### src/rtl/ucie_retry_replay_ctrl.sv
// ucie_retry_replay_ctrl: transmit-side link-level retry with sequence numbering and a circular replay buffer
module ucie_retry_replay_ctrl #(
    parameter int FLIT_W         = 256,
    parameter int DEPTH          = 16,
    parameter int SEQ_W          = 8,
    parameter int REPLAY_TIMEOUT = 1024,
    parameter int MAX_REPLAY     = 4
) (
    input  logic                       clk,
    input  logic                       rst_n,
    input  logic [FLIT_W-1:0]          up_flit,
    input  logic                       up_valid,
    output logic                       up_ready,
    output logic [FLIT_W-1:0]          dn_flit,
    output logic [SEQ_W-1:0]           dn_seq,
    output logic                       dn_is_replay,
    output logic                       dn_valid,
    input  logic                       dn_ready,
    input  logic                       ack_valid,
    input  logic [SEQ_W-1:0]           ack_seq,
    input  logic                       nak_valid,
    input  logic [SEQ_W-1:0]           nak_seq,
    input  logic                       error_clear,
    output logic                       replay_active,
    output logic                       link_error,
    output logic [$clog2(DEPTH):0]     outstanding,
    output logic [15:0]                replay_total
);
    localparam int IW = $clog2(DEPTH);
    localparam int CW = IW + 1;
    localparam int TW = $clog2(REPLAY_TIMEOUT + 1);
    localparam int RW = $clog2(MAX_REPLAY + 1);
    localparam logic [1:0] S_NORMAL = 2'd0;
    localparam logic [1:0] S_REPLAY = 2'd1;
    localparam logic [1:0] S_ERROR  = 2'd2;

    logic [1:0]        state;
    logic [IW-1:0]     head, tail, rd;
    logic [SEQ_W-1:0]  next_seq, head_seq;
    logic [CW-1:0]     count;
    logic [TW-1:0]     timer;
    logic [RW-1:0]     consec;
    logic [15:0]       total;
    logic [FLIT_W-1:0] mem [DEPTH];

    logic              is_normal, is_replay, is_error, not_full, ready_i;
    logic              ack_ok, nak_ok, nak_rep, release_any, wr, hs, last, timeout, start, to_error;
    logic [SEQ_W-1:0]  ack_off, nak_off, count_s;
    logic [CW-1:0]     freed, count_n, roff_n;
    logic [IW-1:0]     head_n, roff;
    logic [RW-1:0]     consec_eff;

    // Window checks, release amount and replay-start decisions for this cycle
    always_comb begin
        is_normal   = state == S_NORMAL;
        is_replay   = state == S_REPLAY;
        is_error    = state == S_ERROR;
        not_full    = count < CW'(DEPTH);
        ready_i     = is_normal && dn_ready && not_full;
        count_s     = SEQ_W'(count);
        ack_off     = ack_seq - head_seq;
        nak_off     = nak_seq - head_seq;
        ack_ok      = ack_valid && !nak_valid && !is_error && ack_off < count_s;
        nak_ok      = nak_valid && !is_error && nak_off <= count_s;
        freed       = nak_ok ? CW'(nak_off) : ack_ok ? CW'(ack_off) + 1'b1 : '0;
        release_any = freed != '0;
        nak_rep     = nak_ok && nak_off != count_s;
        wr          = up_valid && ready_i;
        hs          = is_replay && dn_ready;
        last        = hs && rd == IW'(tail - 1'b1);
        timeout     = is_normal && count != '0 && !release_any && timer == TW'(REPLAY_TIMEOUT - 1);
        start       = nak_rep || timeout;
        consec_eff  = release_any ? '0 : consec;
        to_error    = start && consec_eff == RW'(MAX_REPLAY);
        head_n      = head + IW'(freed);
        count_n     = count + CW'(wr) - freed;
        roff        = rd - head;
        roff_n      = CW'(roff) + CW'(hs);
    end

    // Output mux between the live protocol-layer path and the replay buffer, forced to 0 in reset
    always_comb begin
        up_ready      = rst_n && ready_i;
        dn_valid      = rst_n && (is_replay || (is_normal && up_valid && not_full));
        dn_flit       = !rst_n ? '0 : is_replay ? mem[rd] : up_flit;
        dn_seq        = !rst_n ? '0 : is_replay ? head_seq + SEQ_W'(roff) : next_seq;
        dn_is_replay  = rst_n && is_replay;
        replay_active = rst_n && is_replay;
        link_error    = rst_n && is_error;
        outstanding   = rst_n ? count : '0;
        replay_total  = rst_n ? total : '0;
    end

    // Replay buffer storage, written on every accepted new flit
    always_ff @(posedge clk) begin
        if (wr) mem[tail] <= up_flit;
    end

    // Pointers, sequence numbers, timer and retry state
    always_ff @(posedge clk or negedge rst_n) begin
        if (!rst_n) begin
            state    <= S_NORMAL;
            head     <= '0;
            tail     <= '0;
            rd       <= '0;
            next_seq <= '0;
            head_seq <= '0;
            count    <= '0;
            timer    <= '0;
            consec   <= '0;
            total    <= '0;
        end else if (is_error) begin
            timer <= '0;
            if (error_clear) begin
                head     <= tail;
                head_seq <= next_seq;
                count    <= '0;
                consec   <= '0;
                state    <= S_NORMAL;
            end
        end else begin
            head     <= head_n;
            head_seq <= head_seq + SEQ_W'(freed);
            count    <= count_n;
            timer    <= (is_normal && !start && !release_any && count != '0) ? timer + 1'b1 : '0;
            if (wr) begin
                tail     <= tail + 1'b1;
                next_seq <= next_seq + 1'b1;
            end
            if (release_any) consec <= '0;
            if (start) begin
                if (to_error) state <= S_ERROR;
                else begin
                    consec <= consec_eff + 1'b1;
                    total  <= total == 16'hFFFF ? total : total + 1'b1;
                    rd     <= head_n;
                    state  <= S_REPLAY;
                end
            end else if (is_replay) begin
                if (count_n == '0 || last) state <= S_NORMAL;
                rd <= roff_n < freed ? head_n : rd + IW'(hs);
            end
        end
    end
endmodule
### config.mk
export PLATFORM = ihp-sg13g2
export DESIGN_NAME = ucie_retry_replay_ctrl
export DESIGN_NICKNAME = d
export VERILOG_FILES = /design/src/rtl/ucie_retry_replay_ctrl.sv
export SDC_FILE = /design/constraint.sdc
export NUM_CORES = 2
export LEC_CHECK = 0
export BUFFER_PORTS_ARGS = -buffer_cell sg13g2_buf_4
export CORE_ASPECT_RATIO = 0.5
export CORE_MARGIN = 25
export CORE_UTILIZATION = 29
export CTS_BUF_LIST = sg13g2_buf_2 sg13g2_buf_4 sg13g2_buf_8
export CTS_CLUSTER_DIAMETER = 30
export DETAILED_ROUTE_END_ITERATION = 10
export PLACE_DENSITY = 0.46
export SLEW_MARGIN = 20
export SYNTH_ARGS = -nofsm -noshare
export SYNTH_HDL_FRONTEND = slang
export SYNTH_SLANG_ARGS = --single-unit
### constraint.sdc
create_clock -name clk -period 2.51 [get_ports clk]
set_input_delay 0.251 -clock clk [delete_from_list [all_inputs] [get_ports clk]]
set_output_delay 0.251 -clock clk [all_outputs]
set_load 0.05 [all_outputs]
==> summary.txt <==
Run status
  – Outcome: complete, but fails checks
  – Violated checks: max-fanout violations, negative setup slack

Die
  – Starting Density: between 20% and 30%
  – Die Ht: 828 um
  – # Taps: 0
  – DIE AREA: 1,330,000 um2
  – Die width: between 1500 and 2000 um
  – Row Count: slightly above 200
  – Top Ports: around 570
  – Core area: between 1,000,000 and 1,500,000 um2

GRT
  – Largest net degree at the start of global routing: 17
  – Initial antenna violation count: 50
  – First-pass GRT wire length: around 1,200,000 um
  – GRT Total Usage: a little over 8%
  – Vias in the first global route: 134,000
  – Total grt overflow: 0

Synthesis
  – Synth Cell Area: about 350,000 um2
  – Synth area leader: dfrbpq_1
  – Post-synthesis cell type count: slightly above 40
  – Syn Area/Cell: around 28 um2
  – Post-Syn Instances: ~12,000
  – Compound-Gate Fraction of Synth Area: under 10%
  – Register area share after synthesis: about 58%
  – Ys Warns: 1
  – Synth area leaders: dfrbpq_1 (58%), mux2_1 (21%), mux4_1 (14%)
  – XOR/XNOR Fraction of Synth Area: less than 1%
  – Largest family of logic cells by synthesized area: multiplexers
  – FF+latch count, synth: between 4,000 and 5,000
  – Simple logic cell fraction of the synthesized area: between 1.5 and 2%
  – Multiplexer share of the synthesized area: between 30% and 40%
  – Top cell type's share of synthesized area: around three fifths

Routing
  – DRT Wirelength: just under 900,000 um
  – DRT iter0 DRCs: between 4,000 and 5,000
  – First-pass DRT Iterations: 5
  – Post-route ant nets: 0
  – Wire per inst: 41.5 um
  – DRC Markers: 0
  – Via count: 121,000
  – Routed wl Metal3: 394,000 um
  – Vias per cell: around 5.7
  – Metal4 wire len: 7310 um
  – Metal2 wire length: 470,000 um

Timing
  – Slew Viols, Final: 0
  – RSZ-0062 raised after global routing: yes
  – Final worst slack: -0.266 ns
  – Setup Viol. Count Final: around 120
  – Max Fclk: 0.360 GHz
  – Fin crit share: 111%
  – Worst Max-Slew Pin Slew: around 0.55 ns
  – Max-fanout violation count: 16
  – Endpoints failing hold: 0
  – Slew HR: approximately four fifths
  – Fin Hold WS: 0.283 ns
  – Post-layout minimum cycle time: 2.78 ns
  – Total negative slack: -6.29 ns
  – Final Skew: around 0.034 ns

Setup path
  – Worst Setup Start Kind: flop
  – Setup Crit Path Kind: flop to output port
  – Crit path DAT: between 2 and 3 ns
  – CP endpoint kind: output port
  – CP max FO: 4
  – Worst Path Required: 2.26 ns

Clocking
  – Clock Latency Late Sink: approximately 0.66 ns
  – CTS HTree Levels: 8
  – CTS root buffer: buf_8
  – Clock buffer depth: 5
  – Clk sinks: ~4,200
  – CTS tree: built
  – CTS Buf Count: 1,355
  – Clk slew on worst S/H paths: about 0.03 ns

Cells and area
  – Commonest non-fill, non-tap cell in the layout: dfrbpq_1
  – Final instance area: roughly 470,000 um2
  – Most frequent cells in the layout: dfrbpq_1 (4,153), mux2_1 (4,103), tiehi (4,096), buf_8 (2,293), mux4_1 (1,280)
  – Synthesis-to-finish area growth: 33.9%
  – Filler instances: 70,900
  – Final Core Density: between 30% and 40%
  – Fin cells: between 20,000 and 25,000
  – Multi-input logic area: around 140,000 um2
  – Reg area: slightly above 200,000 um2
  – Share of post-route cells with drive strength above 1: about a fifth
  – Final nets: just over 20,000

Pwr
  – Sw power: 48.1 mW
  – Power Total: approximately 230 mW
  – Sw Share: 20.8%
  – Sequential share of power: between 40% and 50%
  – Int Power: ~180 mW
  – Power share of the clock group: between 30% and 40%
  – Peak supply drop: 0.0215 V
  – Comb power frac: about 24%
  – PwrDens: about 490 nW/um2
  – Leak: 49,600 nW

Place
  – Pre-CTS setup slack: -0.206 ns
  – Final GP Congestion: 0.447
  – Placed insts: between 15,000 and 20,000
  – HPWL Detailed: between 600,000 and 700,000 um
  – Port bufs: 568
  – Placed instance area: between 400,000 and 500,000 um2

Worst hold path
  – Hold crit path type: flop to flop

Run
  – MaxCap Viol Count: 0
final timing paths:
path	start	endpoint	slack, ns	depth (start not counted)
hold reg to reg	timer[10]$_DFF_PN0_	timer[10]$_DFF_PN0_	0.28	1
max in group asynchronous	rst_n	timer[3]$_DFF_PN0_	0.82	7
setup reg to reg	head_seq[0]$_DFFE_PN0P_	state[0]$_DFFE_PN0P_	-0.21	18
hold / removal	timer[10]$_DFF_PN0_	timer[10]$_DFF_PN0_	0.28	1
setup / recovery	rd[0]$_DFFE_PN0P_	dn_seq[7]	-0.27	18
min in group asynchronous	rst_n	head_seq[1]$_DFFE_PN0P_	0.46	2
power groups by stage:
| stage | Combinational [mW] | Sequential [mW] | Clock [mW] |
|---|---|---|---|
| 6_report | 55.7 | 99.3 | 76.4 |
| 4_1_cts | 50.5 | 99.4 | 76.9 |
| 2_1_floorplan | 35.6 | 98.6 | 0 |
| 5_1_grt | 58.5 | 99.7 | 80.5 |
| 3_5_place_dp | 47.4 | 100 | 0 |
| 3_3_place_gp | 47.5 | 100 | 0 |
kinds of logic (layout without fill, tap and decap cells):
group                  count (synthesis)  count (layout)
multiplexers                        5383            5383
AND/OR/NAND/NOR                      859             859
buffers and inverters               1557            5975
AO/OA/AOI/OAI                        429             429
other                                  1            4116
XOR/XNOR                              91              91
flip-flops                          4161            4161
cell usage after synthesis:
| master | number |
|---|---|
| dfrbpq_1 | 4161 |
| mux2_1 | 4103 |
| buf_1 | 1454 |
| mux4_1 | 1280 |
| nand2_1 | 578 |
| a21oi_1 | 308 |
| nor2_1 | 83 |
| xnor2_1 | 70 |
| o21ai_1 | 67 |
| inv_1 | 46 |
| and2_1 | 34 |
| nand3_1 | 33 |
| buf_2 | 32 |
| nand2b_1 | 26 |
| nor3_1 | 26 |
| xor2_1 | 21 |
| a21o_1 | 17 |
| a22oi_1 | 17 |
| nor2b_1 | 17 |
| a221oi_1 | 16 |
| nand4_1 | 15 |
| buf_4 | 14 |
| or3_1 | 11 |
| nor4_1 | 8 |
| buf_8 | 7 |
| nand3b_1 | 6 |
| and3_1 | 4 |
| and4_1 | 4 |
| or2_1 | 4 |
| a21oi_2 | 3 |
| nor2b_2 | 3 |
| inv_2 | 2 |
| nor2_2 | 2 |
| nor3_2 | 2 |
| a21o_2 | 1 |
| and2_2 | 1 |
| buf_16 | 1 |
| inv_4 | 1 |
| nand2_2 | 1 |
| nor4_2 | 1 |
| tiehi | 1 |
sequential cells by signal, indices dropped and copies added (netlist names), 3 cells and up:
name,cells
tail,4
head_seq,8
total,16
consec,3
next_seq,8
mem,4096
count,5
rd,4
head,4
timer,11
per-layer routing:
layer	GRT usage [%]	part of all wire [%]	vias to the layer above
Metal1	-	-	62900
Metal2	19.2	54	56900
Metal3	13.7	45	819
Metal4	0.0472	0.84	7
Metal5	0	0.0017	-
what timing repair did:
| action | CTS | global route |
|---|---|---|
| endpoints found under the setup margin | 397 | 630 |
| gates resized for setup | 586 | 934 |
| pin swaps | 14 | 147 |
| setup buffers | 26 | 185 |
| hold buffers | 513 | 76 |
| gates cloned | 0 | 0 |
| hold endpoints to repair | 4141 | 291 |
worst max-delay path: stages, from the launching register on:
cell and delay [ns]:
dfrbpq_2 0.20, nand2b_2 0.13, xnor2_1 0.14, buf_8 0.10
o21ai_1 0.11, nand2_1 0.09, buf_2 0.09, a21oi_2 0.07
nor2_2 0.06, inv_2 0.03, a21oi_2 0.06, a21oi_2 0.11
and2_2 0.15, nand2_2 0.07, nor2_2 0.07, xnor2_1 0.07
o21ai_1 0.11, and2_1 0.13, buf_8 0.09
final cells by class:
cell class	instances	share of cell area, %
clock inverters	563	0.843
multi-input cells	6762	29.1
repair buffers	3660	11.7
inverters	49	0.0607
tie cells	4096	6.33
diodes	20	0.0232
flip-flops and latches	4161	43.4
clock buffers	1703	8.55
Note: power is estimated with default switching activity, not from simulation.
